## config.mk

```make
export PLATFORM = ihp-sg13g2
export DESIGN_NAME = ram16k_arbiter
export DESIGN_NICKNAME = d
export VERILOG_FILES = /design/src/rtl/ram_arb_pkg.sv /design/src/rtl/rr_arbiter2.sv /design/src/rtl/ram16k_arbiter.sv
export SDC_FILE = /design/constraint.sdc
export NUM_CORES = 1
export LEC_CHECK = 0
export BUFFER_PORTS_ARGS = -buffer_cell sg13g2_buf_2
export CORE_ASPECT_RATIO = 1.25
export CORE_MARGIN = 35
export CORE_UTILIZATION = 51
export DETAILED_ROUTE_END_ITERATION = 10
export PLACE_DENSITY = 0.79
export RECOVER_POWER = 100
export SYNTH_ARGS = -nofsm -noshare
export SYNTH_HDL_FRONTEND = slang
export SYNTH_SLANG_ARGS = --single-unit
```

## constraint.sdc

```tcl
create_clock -name clk -period 0.95 [get_ports clk]
set_input_delay 0.19 -clock clk [delete_from_list [all_inputs] [get_ports clk]]
set_output_delay 0.19 -clock clk [all_outputs]
set_load 0.005 [all_outputs]
```

## src/rtl/ram_arb_pkg.sv

```systemverilog
// Shared definitions for the ram16k arbiter: state encoding and default widths.
package ram_arb_pkg;

  localparam int unsigned ADDR_W = 14;
  localparam int unsigned DATA_W = 16;
  localparam int unsigned CNT_W  = 16;

  typedef enum logic [1:0] {
    ST_IDLE   = 2'd0,
    ST_ACCESS = 2'd1,
    ST_RESP   = 2'd2
  } state_e;

endpackage

```

## src/rtl/rr_arbiter2.sv

```systemverilog
// Two-way round-robin arbiter; grant_c is one-hot (bit 0 = requester 0).
module rr_arbiter2 (
  input  logic       clk,
  input  logic       rst_n,
  input  logic       req0,
  input  logic       req1,
  input  logic       update,
  output logic [1:0] grant_c
);

  // Set when requester 1 should win the next tie, i.e. requester 0 was granted last
  logic prefer1_q;

  always_ff @(posedge clk) begin
    if (!rst_n) begin
      prefer1_q <= 1'b0;
    end else if (update && (req0 || req1)) begin
      prefer1_q <= grant_c[0];
    end
  end

  always_comb begin
    grant_c = 2'b00;
    if (req0 && req1) begin
      grant_c = prefer1_q ? 2'b10 : 2'b01;
    end else if (req0) begin
      grant_c = 2'b01;
    end else if (req1) begin
      grant_c = 2'b10;
    end
  end

endmodule

```

## src/rtl/ram16k_arbiter.sv

```systemverilog
// Shares one ram16k between two req/ack requesters, one transaction per three cycles.
// Define RAM16K_ARB_GRANT_CNT_EN to add saturating per-requester grant counters.
module ram16k_arbiter
  import ram_arb_pkg::*;
#(
  parameter int unsigned ADDR_W = ram_arb_pkg::ADDR_W,
  parameter int unsigned DATA_W = ram_arb_pkg::DATA_W
) (
  input  logic              clk,
  input  logic              rst_n,
  input  logic              r0_req,
  input  logic              r0_we,
  input  logic [ADDR_W-1:0] r0_addr,
  input  logic [DATA_W-1:0] r0_wdata,
  output logic              r0_ack,
  output logic [DATA_W-1:0] r0_rdata,
  input  logic              r1_req,
  input  logic              r1_we,
  input  logic [ADDR_W-1:0] r1_addr,
  input  logic [DATA_W-1:0] r1_wdata,
  output logic              r1_ack,
  output logic [DATA_W-1:0] r1_rdata,
`ifdef RAM16K_ARB_GRANT_CNT_EN
  output logic [CNT_W-1:0]  gnt_cnt0,
  output logic [CNT_W-1:0]  gnt_cnt1,
`endif
  output logic [ADDR_W-1:0] ram_address,
  output logic [DATA_W-1:0] ram_in,
  output logic              ram_load,
  input  logic [DATA_W-1:0] ram_out
);

  state_e              state_q, state_d;
  logic                owner_q, owner_d;
  logic                we_q, we_d;
  logic [ADDR_W-1:0]   addr_q, addr_d;
  logic [DATA_W-1:0]   wdata_q, wdata_d;
  logic                r0_ack_d, r1_ack_d;
  logic [DATA_W-1:0]   r0_rdata_d, r1_rdata_d;
  logic [1:0]          grant_c;
  logic                update_c;
`ifdef RAM16K_ARB_GRANT_CNT_EN
  logic [CNT_W-1:0]    gnt_cnt0_d, gnt_cnt1_d;
`endif

  assign update_c = (state_q == ST_IDLE);

  rr_arbiter2 u_rr (
    .clk     (clk),
    .rst_n   (rst_n),
    .req0    (r0_req),
    .req1    (r1_req),
    .update  (update_c),
    .grant_c (grant_c)
  );

  // Address/data come straight from the latched transaction so they hold outside ACCESS
  assign ram_address = addr_q;
  assign ram_in      = wdata_q;
  // Gated with rst_n so a reset landing in the ACCESS cycle cancels the write
  assign ram_load    = (state_q == ST_ACCESS) && we_q && rst_n;

  always_comb begin
    state_d    = state_q;
    owner_d    = owner_q;
    we_d       = we_q;
    addr_d     = addr_q;
    wdata_d    = wdata_q;
    r0_ack_d   = 1'b0;
    r1_ack_d   = 1'b0;
    r0_rdata_d = r0_rdata;
    r1_rdata_d = r1_rdata;
`ifdef RAM16K_ARB_GRANT_CNT_EN
    gnt_cnt0_d = gnt_cnt0;
    gnt_cnt1_d = gnt_cnt1;
`endif
    case (state_q)
      ST_IDLE: begin
        if (r0_req || r1_req) begin
          owner_d = grant_c[1];
          we_d    = grant_c[1] ? r1_we    : r0_we;
          addr_d  = grant_c[1] ? r1_addr  : r0_addr;
          wdata_d = grant_c[1] ? r1_wdata : r0_wdata;
          state_d = ST_ACCESS;
        end
      end
      ST_ACCESS: begin
        state_d = ST_RESP;
        if (owner_q) begin
          r1_ack_d = 1'b1;
          if (!we_q) r1_rdata_d = ram_out;
`ifdef RAM16K_ARB_GRANT_CNT_EN
          if (gnt_cnt1 != '1) gnt_cnt1_d = gnt_cnt1 + CNT_W'(1);
`endif
        end else begin
          r0_ack_d = 1'b1;
          if (!we_q) r0_rdata_d = ram_out;
`ifdef RAM16K_ARB_GRANT_CNT_EN
          if (gnt_cnt0 != '1) gnt_cnt0_d = gnt_cnt0 + CNT_W'(1);
`endif
        end
      end
      ST_RESP: begin
        state_d = ST_IDLE;
      end
      default: begin
        state_d = ST_IDLE;
      end
    endcase
  end

  always_ff @(posedge clk) begin
    if (!rst_n) begin
      state_q  <= ST_IDLE;
      owner_q  <= 1'b0;
      we_q     <= 1'b0;
      addr_q   <= '0;
      wdata_q  <= '0;
      r0_ack   <= 1'b0;
      r1_ack   <= 1'b0;
      r0_rdata <= '0;
      r1_rdata <= '0;
`ifdef RAM16K_ARB_GRANT_CNT_EN
      gnt_cnt0 <= '0;
      gnt_cnt1 <= '0;
`endif
    end else begin
      state_q  <= state_d;
      owner_q  <= owner_d;
      we_q     <= we_d;
      addr_q   <= addr_d;
      wdata_q  <= wdata_d;
      r0_ack   <= r0_ack_d;
      r1_ack   <= r1_ack_d;
      r0_rdata <= r0_rdata_d;
      r1_rdata <= r1_rdata_d;
`ifdef RAM16K_ARB_GRANT_CNT_EN
      gnt_cnt0 <= gnt_cnt0_d;
      gnt_cnt1 <= gnt_cnt1_d;
`endif
    end
  end

endmodule

```

## ihp-sg13g2_excerpts/config.mk

```make
# Some lines of ihp-sg13g2/config.mk
# A value set with ?= is a default, which the design's own settings replace.
export DONT_USE_CELLS += \
sg13g2_lgcp_1 \
sg13g2_sighold \
sg13g2_slgcp_1 \
sg13g2_dfrbp_2
export CORE_MARGIN ?= 17.5
export PLACE_DENSITY ?= 0.65
export MIN_ROUTING_LAYER    ?= Metal2
export MAX_ROUTING_LAYER    ?= Metal5
```

## ihp-sg13g2_excerpts/tech.lef

```lef
# Some lines of ihp-sg13g2/lef/sg13g2_tech.lef
LAYER Metal1
  TYPE ROUTING ;
  DIRECTION HORIZONTAL ;
  PITCH 0.42 ;
  WIDTH 0.16 ;
END Metal1
LAYER Metal2
  TYPE ROUTING ;
  DIRECTION VERTICAL ;
  PITCH 0.48 ;
  WIDTH 0.20 ;
END Metal2
LAYER Metal3
  TYPE ROUTING ;
  DIRECTION HORIZONTAL ;
  PITCH 0.42 ;
  WIDTH 0.20 ;
END Metal3
LAYER Metal4
  TYPE ROUTING ;
  DIRECTION VERTICAL ;
  PITCH 0.48 ;
  WIDTH 0.20 ;
END Metal4
LAYER Metal5
  TYPE ROUTING ;
  DIRECTION HORIZONTAL ;
  PITCH 0.42 ;
  WIDTH 0.20 ;
END Metal5
# Some lines of ihp-sg13g2/lef/sg13g2_stdcell.lef
SITE CoreSite
  CLASS CORE ;
  SIZE 0.48 BY 3.78 ;
END CoreSite
```

## ihp-sg13g2_excerpts/setRC.tcl

```tcl
# Some lines of ihp-sg13g2/setRC.tcl
# kohm/um and pF/um, for estimates until the routed wires are extracted.
set_layer_rc -layer Metal2 -resistance 2.53519E-03 -capacitance 1.69121E-04
set_layer_rc -layer Metal3 -resistance 1.54329E-03 -capacitance 1.82832E-04
set_layer_rc -layer Metal4 -resistance 6.31424E-04 -capacitance 1.66454E-04
set_layer_rc -layer Metal5 -resistance 6.84051E-04 -capacitance 8.57431E-05
set_wire_rc -signal -resistance 2.07259E-03 -capacitance 1.73072E-04
set_wire_rc -clock -resistance 2.48603E-03 -capacitance 1.44812E-04
```

## ihp-sg13g2_excerpts/cells.lib

```liberty
/* Excerpt of the cell library that the flow read, with its values unchanged. It holds, for a
   selection of cell families, the type with the most instances after synthesis of run 1. Some cells
   of the worst setup path after synthesis of run 1 are included. Some of that path's arcs have
   their delay table, with only the index points near the path's slews and loads. Of an arc's
   conditions, only those that set its delay on the path are kept. The other tables are samples, cut
   to their first index points. Everything else is left out. */
/* ihp-sg13g2/lib/sg13g2_stdcell_typ_1p20V_25C.lib */
library (sg13g2_stdcell_typ_1p20V_25C) {
  delay_model : table_lookup;
  capacitive_load_unit (1,pf);
  leakage_power_unit : "1pW";
  time_unit : "1ns";
  voltage_unit : "1V";
  nom_temperature : 25;
  nom_voltage : 1.2;
  operating_conditions (sg13g2_stdcell_typ_1p20V_25C) {
    process : 1;
    temperature : 25;
    voltage : 1.2;
  }
  power_lut_template (POWER_7x7ds1) {
    variable_1 : input_transition_time;
    variable_2 : total_output_net_capacitance;
  }
  lu_table_template (TIMING_DELAY_7x7ds1) {
    variable_1 : input_net_transition;
    variable_2 : total_output_net_capacitance;
  }
  power_lut_template (passive_POWER_7x1ds1) {
    variable_1 : input_transition_time;
  }
  cell (sg13g2_a221oi_1) {
    area : 14.5152;
    cell_leakage_power : 157.856;
    pin (Y) {
      direction : "output";
      function : "!((A1*A2)+(B1*B2)+C1)";
      internal_power () {
        related_pin : "C1";
        rise_power (POWER_7x7ds1) {
          index_1 ("0.0186, 0.0966");
          index_2 ("0.001, 0.0234");
          values ( \
            "0.00379407, 0.00411218", \
            "0.0036482, 0.00386888" \
          );
        }
      }
    }
    pin (A1) {
      direction : "input";
      capacitance : 0.00296655;
    }
    pin (A2) {
      direction : "input";
      capacitance : 0.00300247;
    }
    pin (B1) {
      direction : "input";
      capacitance : 0.00292453;
    }
    pin (B2) {
      direction : "input";
      capacitance : 0.00302059;
    }
    pin (C1) {
      direction : "input";
      capacitance : 0.0028559;
    }
  }
  cell (sg13g2_and2_1) {
    area : 9.072;
    cell_leakage_power : 137.61;
    pin (X) {
      direction : "output";
      function : "(A*B)";
      timing () {
        related_pin : "A";
        timing_sense : positive_unate;
        timing_type : combinational;
        cell_rise (TIMING_DELAY_7x7ds1) {
          index_1 ("0.0186, 0.0966");
          index_2 ("0.001, 0.0234, 0.039");
          values ( \
            "0.0662975, 0.135082, 0.178785", \
            "0.0984872, 0.168245, 0.211872" \
          );
        }
      }
    }
    pin (A) {
      direction : "input";
      capacitance : 0.00254256;
    }
    pin (B) {
      direction : "input";
      capacitance : 0.00253612;
    }
  }
  cell (sg13g2_buf_4) {
    area : 14.5152;
    pin (X) {
      direction : "output";
      function : "A";
      timing () {
        related_pin : "A";
        timing_sense : positive_unate;
        timing_type : combinational;
        cell_rise (TIMING_DELAY_7x7ds1) {
          index_1 ("0.0186, 0.0966, 0.174");
          index_2 ("0.001, 0.0936, 0.156");
          values ( \
            "0.0708627, 0.146472, 0.190494", \
            "0.112562, 0.189354, 0.233147", \
            "0.142069, 0.221334, 0.264958" \
          );
        }
      }
    }
    pin (A) {
      direction : "input";
      capacitance : 0.00370215;
    }
  }
  cell (sg13g2_buf_8) {
    area : 23.5872;
    pin (X) {
      direction : "output";
      function : "A";
      timing () {
        related_pin : "A";
        timing_sense : positive_unate;
        timing_type : combinational;
        cell_rise (TIMING_DELAY_7x7ds1) {
          index_1 ("0.0186, 0.0966, 0.174");
          index_2 ("0.001, 0.1872");
          values ( \
            "0.0558704, 0.128711", \
            "0.0936785, 0.167695", \
            "0.118276, 0.194256" \
          );
        }
      }
    }
    pin (A) {
      direction : "input";
      capacitance : 0.00856578;
    }
  }
  cell (sg13g2_dfrbpq_1) {
    area : 48.9888;
    cell_leakage_power : 510.516;
    pin (Q) {
      direction : "output";
      function : "IQ";
      timing () {
        related_pin : "CLK";
        timing_sense : non_unate;
        timing_type : rising_edge;
        cell_rise (TIMING_DELAY_7x7ds1) {
          index_1 ("0.0186, 0.0966");
          index_2 ("0.001, 0.0234, 0.039");
          values ( \
            "0.156312, 0.221556, 0.264872", \
            "0.193883, 0.259702, 0.303134" \
          );
        }
      }
    }
    pin (CLK) {
      direction : "input";
      capacitance : 0.00276968;
      internal_power () {
        rise_power (passive_POWER_7x1ds1) {
          index_1 ("0.0186, 0.0966, 0.174");
          values ( \
            "0.0110468, 0.0106605, 0.0106869" \
          );
        }
      }
    }
    pin (D) {
      direction : "input";
      capacitance : 0.00141962;
    }
    pin (RESET_B) {
      direction : "input";
      capacitance : 0.00508666;
    }
    ff (IQ,IQN) {
      clear : "RESET_B'";
      clocked_on : "CLK";
      next_state : "D";
    }
  }
  cell (sg13g2_mux2_1) {
    area : 18.144;
    pin (X) {
      direction : "output";
      function : "(!S*A0)+(S*A1)";
      timing () {
        related_pin : "S";
        timing_sense : negative_unate;
        timing_type : combinational;
        when : "(A0 * !A1)";
        cell_fall (TIMING_DELAY_7x7ds1) {
          index_1 ("0.0186, 0.0966");
          index_2 ("0.001, 0.0234");
          values ( \
            "0.138607, 0.204684", \
            "0.171992, 0.237997" \
          );
        }
      }
    }
    pin (A0) {
      direction : "input";
      capacitance : 0.00278055;
    }
    pin (A1) {
      direction : "input";
      capacitance : 0.00288461;
    }
    pin (S) {
      direction : "input";
      capacitance : 0.00505031;
    }
  }
  cell (sg13g2_nor2b_2) {
    area : 12.7008;
    pin (Y) {
      direction : "output";
      function : "!(A+!B_N)";
      timing () {
        related_pin : "B_N";
        timing_sense : positive_unate;
        timing_type : combinational;
        cell_rise (TIMING_DELAY_7x7ds1) {
          index_1 ("0.0186, 0.0966, 0.174");
          index_2 ("0.001, 0.0468");
          values ( \
            "0.0785573, 0.213982", \
            "0.116584, 0.252127", \
            "0.14183, 0.278166" \
          );
        }
      }
    }
    pin (A) {
      direction : "input";
      capacitance : 0.00567165;
    }
    pin (B_N) {
      direction : "input";
      capacitance : 0.00268047;
    }
  }
}
```

* The excerpt's cells in the synthesized netlist of run 1
Cells by type:
- and2_1 | number 83, area 753.0 um^2
- dfrbpq_1 | number 69, area 3380.2 um^2
- a221oi_1 | number 62, area 899.9 um^2
- mux2_1 | number 32, area 580.6 um^2
- buf_4 | number 3, area 43.5 um^2
- buf_8 | number 2, area 47.2 um^2
- nor2b_2 | number 2, area 25.4 um^2
- other types (13) | number 116, area 905.4 um^2
- all cells | number 369, area 6635.3 um^2

* Cell delays on the worst setup path before layout of run 1
OpenSTA, ideal clock, no wires.
Start of the path: path kind reg-to-reg, launch clock arrival 0.0000 ns
Arcs:
- dfrbpq_1 | arc CLK->Q, edges rise->rise, slew at the input 0.0000 ns, fanout 3, output load 0.0081 pF, arc delay 0.1679 ns
- nor2b_2 | arc B_N->Y, edges rise->rise, slew at the input 0.0443 ns, fanout 3, output load 0.0082 pF, arc delay 0.1125 ns
- and2_1 | arc A->X, edges rise->rise, slew at the input 0.0559 ns, fanout 1, output load 0.0039 pF, arc delay 0.0906 ns
- buf_4 | arc A->X, edges rise->rise, slew at the input 0.0309 ns, fanout 7, output load 0.0393 pF, arc delay 0.1088 ns
- buf_8 | arc A->X, edges rise->rise, slew at the input 0.0558 ns, fanout 10, output load 0.0510 pF, arc delay 0.0936 ns
- mux2_1 | arc S->X, edges rise->fall, slew at the input 0.0400 ns, fanout 1, output load 0.0014 pF, arc delay 0.1490 ns
End of the path: arrival time 0.7223 ns, data required time 0.8283 ns, path slack 0.1060 ns

==> key figures, run 1 <==
Status
  – Status: finished, violations left
  – Violations in the final reports: max-fanout violations, negative setup slack

Worst setup path
  – CP max-delay cell: dfrbpq_1
  – CP peak stage delay: 180 ps
  – Critical Path Source Type: register
  – Most frequent CP cell: and2_1
  – Critical Path AT: 890 ps
  – Worst endpoint required time: 760 ps
  – WS Path Type: reg2out
  – Crit-path max FO: 2
  – CP cell instances: nor2b_2 -> and2_1 -> and2_1 -> buf_2
  – Setup crit end kind: output pin

Timing
  – Fmax achieved: 0.929 GHz
  – Final hold violations: 0
  – TNS Setup: -135 ps
  – Clk_skew: 4.82 ps
  – Slew @ Worst Pin: 184 ps
  – Rel. slew slack: 0.926
  – Pins over their fanout limit: 1
  – Final Critical Period: 1080 ps
  – Endpoints failing setup: 3
  – Setup ws final: -126 ps
  – Final period utilization: 1.13
  – RSZ-0062 raised after global routing: yes
  – Final Max Slew Viols: 0

Global routing
  – Overflow after GRT: 0
  – First-pass GRT wire length: 26100 µm
  – Initial antenna violation count: 0
  – Vias in the first global route: 3537
  – Gr usage total: 0.0702
  – Largest net degree at the start of global routing: 17

Drt
  – Detailed Routing Iterations Pass 1: 4
  – DR DRC count: 0
  – WL final: 18000 µm
  – Final ANT Viol Nets: 0
  – Via-per-instance ratio: 5.37
  – Initial DRC count: 299
  – WL/cell: 27.6 µm
  – Vias: 3498

Synth
  – Post-synthesis sequential area ratio: 0.509
  – Simple-Gate Fraction of Synth Area: 0.129
  – Mapped Cells: 369
  – Mapped Area: 6640 µm²
  – Synth Warn #: 1
  – Share of the synthesized area in the top cell type: 0.509
  – Netlist cell types: 20
  – Post-synthesis mux area share: 0.0875
  – Synthesized area per cell: 18.0 µm²
  – Synth Register Bits: 69
  – Cell taking the most area after synthesis: dfrbpq_1
  – Synth area leaders: dfrbpq_1 (51%), a221oi_1 (14%), and2_1 (11%)
  – XOR/XNOR share of the synthesized area: 0
  – Main combinational cell family by area after synthesis: compound AO/OA/AOI/OAI gates
  – Compound-cell area share of the yosys netlist: 0.185

Layout
  – # fillers: 506
  – Most frequent cells in the layout: buf_2 (157), and2_1 (82), tiehi (69)
  – Seq. cell area: 3380 µm²
  – Commonest non-fill, non-tap cell in the layout: buf_2
  – Antenna diodes: 0
  – Layout Nets: 725
  – Fraction of layout cells with a size suffix above 1: 0.324
  – Area Overhead vs Synth: 43.9%
  – Footprint of the multi-input gates: 2670 µm²

Pwr
  – P_leak: 251 nW
  – Pwr Total: 7.49 mW
  – Max IR drop VDD: 8.73 mV
  – Power per cell area: 784 nW/µm²

Placed design
  – # port buffers: 146
  – Hpwl dp: 15100 µm
  – GPL Wtd Cong: 0.573

Die
  – Die area: 34000 µm²
  – Die H: 198 µm
  – Site Rows: 32
  – Chip width: 172 µm
  – Core area: 12300 µm²
  – # IOs: 147
  – TAP cells: 0
  – Initial Util: 0.539

Clock network
  – Clock latency on the worst-skew pair: 330 ps
  – CTS Buffer Depth: 2
  – CTS tree: built
  – Clock Tree Root: buf_4
  – Total clock buffers created by CTS: 17
  – CTS H-tree lvls: 4
  – Clock sinks: 69
  – CTS clk-pin slew, worst paths: 30 ps

Flow run
  – Max-cap viol count: 0

Worst hold path
  – Hold crit path type: in2reg
-- cell families (layout without fill, tap and decap cells) --
logic type	count (synthesis)	in the layout
and+or+nand+nor	94	94
AOI/OAI and AO/OA	98	98
other	1	69
muxes	32	32
buffers and inverters	75	290
DFF	69	69
-- cell usage after synthesis --
library cell,number
a21oi_1,2
a221oi_1,62
and2_1,83
buf_1,13
buf_2,23
buf_4,3
buf_8,2
dfrbpq_1,69
inv_1,32
inv_2,2
mux2_1,32
nand2b_1,1
nand3_1,2
nand3b_1,1
nor2_1,3
nor2b_1,1
nor2b_2,2
o21ai_1,34
or2_1,1
tiehi,1
-- path summary, 6_finish.rpt --
| path | startpoint | end | slack, ps | cells past startpoint |
|---|---|---|---|---|
| worst max-delay path | state_q[0] | ram_load | -130 | 4 |
| worst min-delay path | r0_addr[9] | ram_address[9] | 50 | 3 |
| worst max register to register | state_q[0] | r1_rdata[12] | -10 | 6 |
| worst min register to register | owner_q | r0_ack | 300 | 1 |
-- sequential cells by signal, indices dropped and copies added, names as in the netlist --
register / cells
owner_q: 1
r0_ack: 1
r0_rdata: 16
r1_ack: 1
r1_rdata: 16
ram_address: 14
ram_in: 16
state_q: 2
u_rr.prefer1_q: 1
we_q: 1
-- routing by layer --
layer	up-vias	share of wire	track usage	wire length (µm)
Metal3	105	0.44	0.112	7970
Metal1	1865	-	-	-
Metal4	0	0.024	0	432
Metal2	1528	0.53	0.174	9610
Metal5	-	0	0	0
-- layout make-up --
class / count / share of cell area
timing repair buffer: 228 / 0.247
sequential: 69 / 0.354
clock inverter: 11 / 0.00627
tie: 69 / 0.0525
multi-input combinational: 224 / 0.279
inverter: 34 / 0.0198
clock buffer: 17 / 0.0411
-- through the flow --
step,hold slack [ps],worst slack [ps],area (µm²),utilization,std cells
6_report,47.5,-126,9550,0.776,652
3_5_place_dp,287,-91.9,8880,0.722,614
2_1_floorplan,264,106,7130,-,437
3_3_place_gp,284,-39.7,8880,0.722,614
5_1_grt,25.7,-199,9550,0.776,652
4_1_cts,35.7,-135,9440,0.767,651
-- report_power, final --
group | internal (mW) | switching (mW) | total [mW]
combinational | 0.579 | 0.505 | 1.08
clock | 1.30 | 0.827 | 2.13
sequential | 4.20 | 0.0715 | 4.27
-- timing repair --
action | CTS | global route
hold buffers | 0 | 0
gates resized for setup | 9 | 16
setup buffers | 9 | 2
gates cloned | 0 | 0
setup endpoints to repair | 29 | 63
pin swaps | 1 | 8
-- critical path, delay by kind of cell (launching register included) --
kind / cells / cell delay [ps]
DFF: 1 / 180
and+or+nand+nor: 3 / 300
buffers and inverters: 1 / 80
Note: power is estimated with default switching activity, not from simulation.
==> inputs of run 2 (changes only) <==
Settings changed: SETUP_SLACK_MARGIN set to 0.2.
==> run 2 against run 1 <==
  * Cell area is 7.8% higher
  * Clock power is essentially flat
  * Setup slack got worse by 8.4 ps
  * Global-route usage rose by 0.62 points
  * The run still ends with max-fanout violations, negative setup slack unresolved
  * Via count is 11% higher
  * Critical path type unchanged
==> key figures, run 2 (same netlist as run 1, synthesis figures left out) <==
Clock network
  – CTS H-tree lvls: 4 (unchanged)
  – Clock sinks: 69 (unchanged)
  – CTS Buffer Depth: 2 (unchanged)
  – CTS hold repair buffers: 0 (unchanged)
  – Clock Tree Root: buf_4 (unchanged)
  – CTS tree: built (unchanged)
  – Total clock buffers created by CTS: 17 (unchanged)
  – Clock latency on the worst-skew pair: 330 ps (about the same)
  – CTS clk-pin slew, worst paths: 30 ps (about the same)

Worst hold path
  – Hold crit path type: in2reg (unchanged)
  – Hold path depth: 3 (unchanged)

Worst setup path
  – WS Path Type: reg2out (unchanged)
  – Critical Path Source Type: register (unchanged)
  – Setup crit end kind: output pin (unchanged)
  – Critical Path AT: 890 ps (about the same)
  – Worst endpoint required time: 760 ps (about the same)
  – R2R cell count: 6 (unchanged)
  – Crit-path max FO: 2 (unchanged)

Die
  – Initial Util: 0.539 (unchanged)
  – Site Rows: 32 (unchanged)
  – Die area: 34000 µm² (unchanged)
  – Core area: 12300 µm² (unchanged)
  – TAP cells: 0 (unchanged)
  – # IOs: 147 (unchanged)
  – Die H: 198 µm (unchanged)
  – Chip width: 172 µm (unchanged)

Layout
  – Layout Nets: 794 (was 725)
  – Area Overhead vs Synth: 55.1% (was 43.9%)
  – Commonest non-fill, non-tap cell in the layout: buf_1 (was buf_2)
  – Fraction of layout cells with a size suffix above 1: 0.240 (was 0.324)
  – Antenna diodes: 0 (unchanged)
  – Most frequent cells in the layout: buf_1 (152), buf_2 (98), and2_1 (81) (was buf_2 (157), and2_1 (82), tiehi (69))

Global routing
  – Overflow after GRT: 0 (unchanged)
  – Vias in the first global route: 3883 (was 3537)
  – Gr usage total: 0.0764 (was 0.0702)
  – Initial antenna violation count: 0 (unchanged)
  – First-pass GRT wire length: 28300 µm (was 26100 µm)
  – Largest net degree at the start of global routing: 17 (unchanged)

Timing
  – Slew @ Worst Pin: 188 ps (was 184 ps)
  – Final Max Slew Viols: 0 (unchanged)
  – Rel. slew slack: 0.925 (was 0.926)
  – RSZ-0062 raised after global routing: yes (unchanged)
  – Final period utilization: 1.14 (was 1.13)
  – TNS Setup: -1090 ps (was -135 ps)
  – Final Critical Period: 1080 ps (about the same)
  – Setup ws final: -135 ps (was -126 ps)
  – Fmax achieved: 0.922 GHz (was 0.929 GHz)
  – Clk_skew: 2.95 ps (was 4.82 ps)
  – Final hold violations: 0 (unchanged)
  – Pins over their fanout limit: 1 (unchanged)
  – Endpoints failing setup: 49 (was 3)

Drt
  – Final ANT Viol Nets: 0 (unchanged)
  – Via-per-instance ratio: 5.38 (was 5.37)
  – DR DRC count: 0 (unchanged)
  – WL/cell: 28.0 µm (was 27.6 µm)
  – Vias: 3879 (was 3498)
  – Detailed Routing Iterations Pass 1: 4 (unchanged)
  – WL final: 20200 µm (was 18000 µm)
  – Wire length on Metal4: 615 µm (was 432 µm)
  – Initial DRC count: 271 (was 299)
  – Metal3 WL post-DR: 8490 µm (was 7970 µm)
  – WL Metal2: 11100 µm (was 9610 µm)

Placed design
  – Hpwl dp: 15500 µm (was 15100 µm)
  – # port buffers: 146 (unchanged)
  – GPL Wtd Cong: 0.557 (was 0.573)

Pwr
  – Pwr Total: 7.68 mW (was 7.49 mW)
  – Max IR drop VDD: 10.2 mV (was 8.73 mV)
  – Power per cell area: 746 nW/µm² (was 784 nW/µm²)
  – P_leak: 217 nW (was 251 nW)

Status
  – Violations in the final reports: max-fanout violations, negative setup slack (unchanged)
  – Status: finished, violations left (unchanged)

Flow run
  – Max-cap viol count: 0 (unchanged)
run 2: changes by cell type in the layout (fill, tap and decap cells not counted), sizes merged:
cell | previous run | this run
buf | 245 | 314
run 2: worst paths after layout:
check / slack, ps / endpoint / start
min reg2reg: 300 / r0_ack / owner_q
min: 50 / ram_in[14] / r0_wdata[14]
max: -130 / ram_load / state_q[0]
max reg2reg: -60 / ram_in[5] / state_q[0]
run 2: metal layers:
metal	part of all wire	global-route usage
Metal5	0.00030	0
Metal3	0.42	0.118
Metal4	0.030	0.000129
Metal2	0.55	0.194
run 2: timing repair:
action,in CTS,in global routing
gates cloned,0,0
setup buffers,59,15
gates resized for setup,41,19
pin swaps,9,1
endpoints found under the setup margin,131,131
run 2: worst max-delay path: stages, from the launching register on:
cell and delay, ps:
dfrbpq_1 180, nor2b_2 110, and2_2 110, and2_1 90, buf_2 80
run 2: cell type report:
type,instances,area [µm²]
sequential,69,3380
timing repair buffer,297,3090
multi-input combinational,224,2680
fill,478,2020
tie,69,501
clock buffer,17,392
inverter,34,189
clock inverter,11,59.9
run 2: through the flow:
stage | std cells | util | area (µm²) | hold WS, ps | worst slack (ps)
2_1_floorplan | 437 | - | 7220 | 264 | 135
3_3_place_gp | 619 | 0.728 | 8970 | 287 | -13.6
3_5_place_dp | 619 | 0.728 | 8970 | 291 | -60.3
4_1_cts | 706 | 0.825 | 10200 | 31.2 | -149
5_1_grt | 721 | 0.836 | 10300 | 18.8 | -198
6_report | 721 | 0.836 | 10300 | 47.9 | -135
run 2: report_power, final:
| part | total, mW | switching [mW] | internal, mW |
|---|---|---|---|
| combinational | 1.28 | 0.569 | 0.714 |
| clock | 2.12 | 0.815 | 1.30 |
| sequential | 4.28 | 0.0741 | 4.20 |
| total | 7.68 | 1.46 | 6.22 |
==> inputs of run 3 (changes only) <==
Settings changed: GPL_TIMING_DRIVEN set to 0, SETUP_SLACK_MARGIN 0.2 to unset.
==> run 3 against run 2 <==
  * The run still ends with max-fanout violations, negative setup slack unresolved
  * Die area unchanged
  * Clock-buffer cell count unchanged
  * Combinational power fell by 19%
  * Core utilization shrank 7.6 points
  * Sequential cell count stayed put
  * Clock power about the same
  * First-iteration DRC count fell by 7.4%
  * Non-clock buffer count shrank 68
  * Largest power group unchanged
==> key figures, run 3 (same netlist as run 1, synthesis figures left out) <==
Drt
  – WL/cell: 29.5 µm (was 28.0 µm)
  – Via-per-instance ratio: 5.49 (was 5.38)
  – Vias: 3583 (was 3879)
  – Final ANT Viol Nets: 0 (unchanged)
  – Initial DRC count: 251 (was 271)
  – Detailed Routing Iterations Pass 1: 4 (unchanged)
  – DR DRC count: 0 (unchanged)
  – WL final: 19300 µm (was 20200 µm)

Layout
  – Commonest non-fill, non-tap cell in the layout: buf_2 (was buf_1)
  – Area Overhead vs Synth: 41.1% (was 55.1%)
  – Most frequent cells in the layout: buf_2 (108), buf_1 (105), and2_1 (82) (was buf_1 (152), buf_2 (98), and2_1 (81))
  – Fraction of layout cells with a size suffix above 1: 0.227 (was 0.240)
  – Layout Nets: 726 (was 794)
  – Antenna diodes: 0 (unchanged)
  – Finished Core Util: 0.761 (was 0.836)
  – Final instance area: 9360 µm² (was 10300 µm²)

Global routing
  – Largest net degree at the start of global routing: 17 (unchanged)
  – First-pass GRT wire length: 27400 µm (was 28300 µm)
  – Busiest grt layer: Metal2 (unchanged)
  – GR Util Metal2: 0.194 (about the same)
  – Metal3 Use GR: 0.113 (was 0.118)
  – Vias in the first global route: 3605 (was 3883)
  – Overflow after GRT: 0 (unchanged)
  – Metal4 usage: 0.000387 (was 0.000129)
  – Initial antenna violation count: 0 (unchanged)
  – Gr usage total: 0.0748 (was 0.0764)

Clock network
  – Clock latency on the worst-skew pair: 330 ps (about the same)
  – CTS clk-pin slew, worst paths: 30 ps (about the same)
  – Clock Tree Root: buf_4 (unchanged)
  – CTS tree: built (unchanged)
  – Total clock buffers created by CTS: 17 (unchanged)
  – CTS hold repair buffers: 0 (unchanged)
  – Clock sinks: 69 (unchanged)
  – CTS Buffer Depth: 2 (unchanged)
  – CTS H-tree lvls: 4 (unchanged)

Die
  – TAP cells: 0 (unchanged)
  – Core area: 12300 µm² (unchanged)
  – # IOs: 147 (unchanged)
  – Site Rows: 32 (unchanged)
  – Die H: 198 µm (unchanged)
  – Die area: 34000 µm² (unchanged)
  – Initial Util: 0.539 (unchanged)
  – Chip width: 172 µm (unchanged)

Timing
  – Final hold violations: 0 (unchanged)
  – RSZ-0062 raised after global routing: yes (unchanged)
  – Final Max Slew Viols: 0 (unchanged)
  – Endpoints failing setup: 34 (was 49)
  – Clk_skew: 5.28 ps (was 2.95 ps)
  – Final period utilization: 1.17 (was 1.14)
  – Setup ws final: -158 ps (was -135 ps)
  – Fmax achieved: 0.902 GHz (was 0.922 GHz)
  – Slew @ Worst Pin: 188 ps (about the same)
  – Final Critical Period: 1110 ps (was 1080 ps)
  – Pins over their fanout limit: 1 (unchanged)
  – Hold Slack: 44.1 ps (was 47.9 ps)
  – TNS Setup: -2700 ps (was -1090 ps)
  – Rel. slew slack: 0.925 (about the same)

Worst setup path
  – Setup crit end kind: output pin (unchanged)
  – R2R cell count: 7 (was 6)
  – Critical Path Source Type: register (unchanged)
  – CP Launch Point: state_q[0] (unchanged)
  – Reg2Reg Capture Point: ram_in[4] (was ram_in[5])
  – Critical Path AT: 920 ps (was 890 ps)
  – Worst endpoint required time: 760 ps (about the same)
  – Setup crit end: ram_load (unchanged)
  – Reg2Reg Setup Slack: -110 ps (was -60 ps)
  – Crit-path max FO: 2 (unchanged)
  – Worst r2r src: state_q[0] (unchanged)
  – WS Path Type: reg2out (unchanged)

Pwr
  – Internal power: 6.02 mW (was 6.22 mW)
  – Comb power frac: 0.140 (was 0.167)
  – Power per cell area: 796 nW/µm² (was 746 nW/µm²)
  – P_leak: 249 nW (was 217 nW)
  – Net Switching: 1.43 mW (was 1.46 mW)
  – Sw Ratio: 0.192 (was 0.190)
  – Max IR drop VDD: 11.0 mV (was 10.2 mV)
  – Reg power frac: 0.572 (was 0.557)
  – Clock network fraction of total power: 0.288 (was 0.276)

Worst hold path
  – Hold crit path type: in2reg (unchanged)
  – Hold Startpoint: r0_wdata[9] (was r0_wdata[14])

Placed design
  – Placed cell area: 8690 µm² (was 8970 µm²)
  – Hpwl dp: 16000 µm (was 15500 µm)
  – # port buffers: 144 (was 146)
  – GPL Wtd Cong: 0.570 (was 0.557)

Status
  – Violations in the final reports: max-fanout violations, negative setup slack (unchanged)
  – Status: finished, violations left (unchanged)

Flow run
  – Max-cap viol count: 0 (unchanged)
run 3: how the worst min path moves through the flow:
stage                endpoint  slack (ps)  cells after the start
4_1_cts             ram_in[9]          30                      3
5_1_grt        ram_address[6]          20                      3
6_report            ram_in[9]          40                      3
3_5_place_dp       ram_in[15]         300                      2
3_3_place_gp        ram_in[0]         290                      2
2_1_floorplan          r0_ack         260                      1
run 3: final cells by class:
type	instances	area (µm²)
Sequential cell	69	3380
Inverter	34	189
Buffer	39	432
Fill cell	566	2950
Clock inverter	11	59.9
Multi-Input combinational cell	224	2670
Clock buffer	17	392
Tie cell	69	501
Timing Repair Buffer	190	1740
run 3: power by group through the flow:
stage	clock network [mW]	logic (mW)	registers (mW)
final	2.14	1.04	4.27
after CTS	2.19	1.04	4.27
after floorplan	0	0.514	4.30
after global routing	2.32	1.16	4.28
after global placement	0	0.912	4.30
after detailed placement	0	0.983	4.31
run 3: worst max-delay path: stages (launching register included):
cell and delay [ps]:
dfrbpq_2 190, nor2b_2 110, and2_2 120, and2_1 90, buf_2 80
run 3: metal layers:
layer	part of all wire	routed length, µm
Metal5	0.00016	3
Metal4	0.046	882
Metal3	0.43	8360
Metal2	0.52	10000
run 3: stage by stage:
step | instances | worst slack, ps | total power [mW]
global route | 653 | -223 | 7.75
finish | 653 | -158 | 7.46
CTS | 650 | -172 | 7.49
floorplan | 437 | 106 | 4.81
detailed placement | 616 | -304 | 5.29
global placement | 581 | -63.3 | 5.21
run 3: repair_timing:
action	CTS	global route
endpoints found under the setup margin	45	64
endpoints found under the hold margin	0	0
cloned	0	0
resized for setup	28	17
setup buffers	7	4
pin swaps	1	4
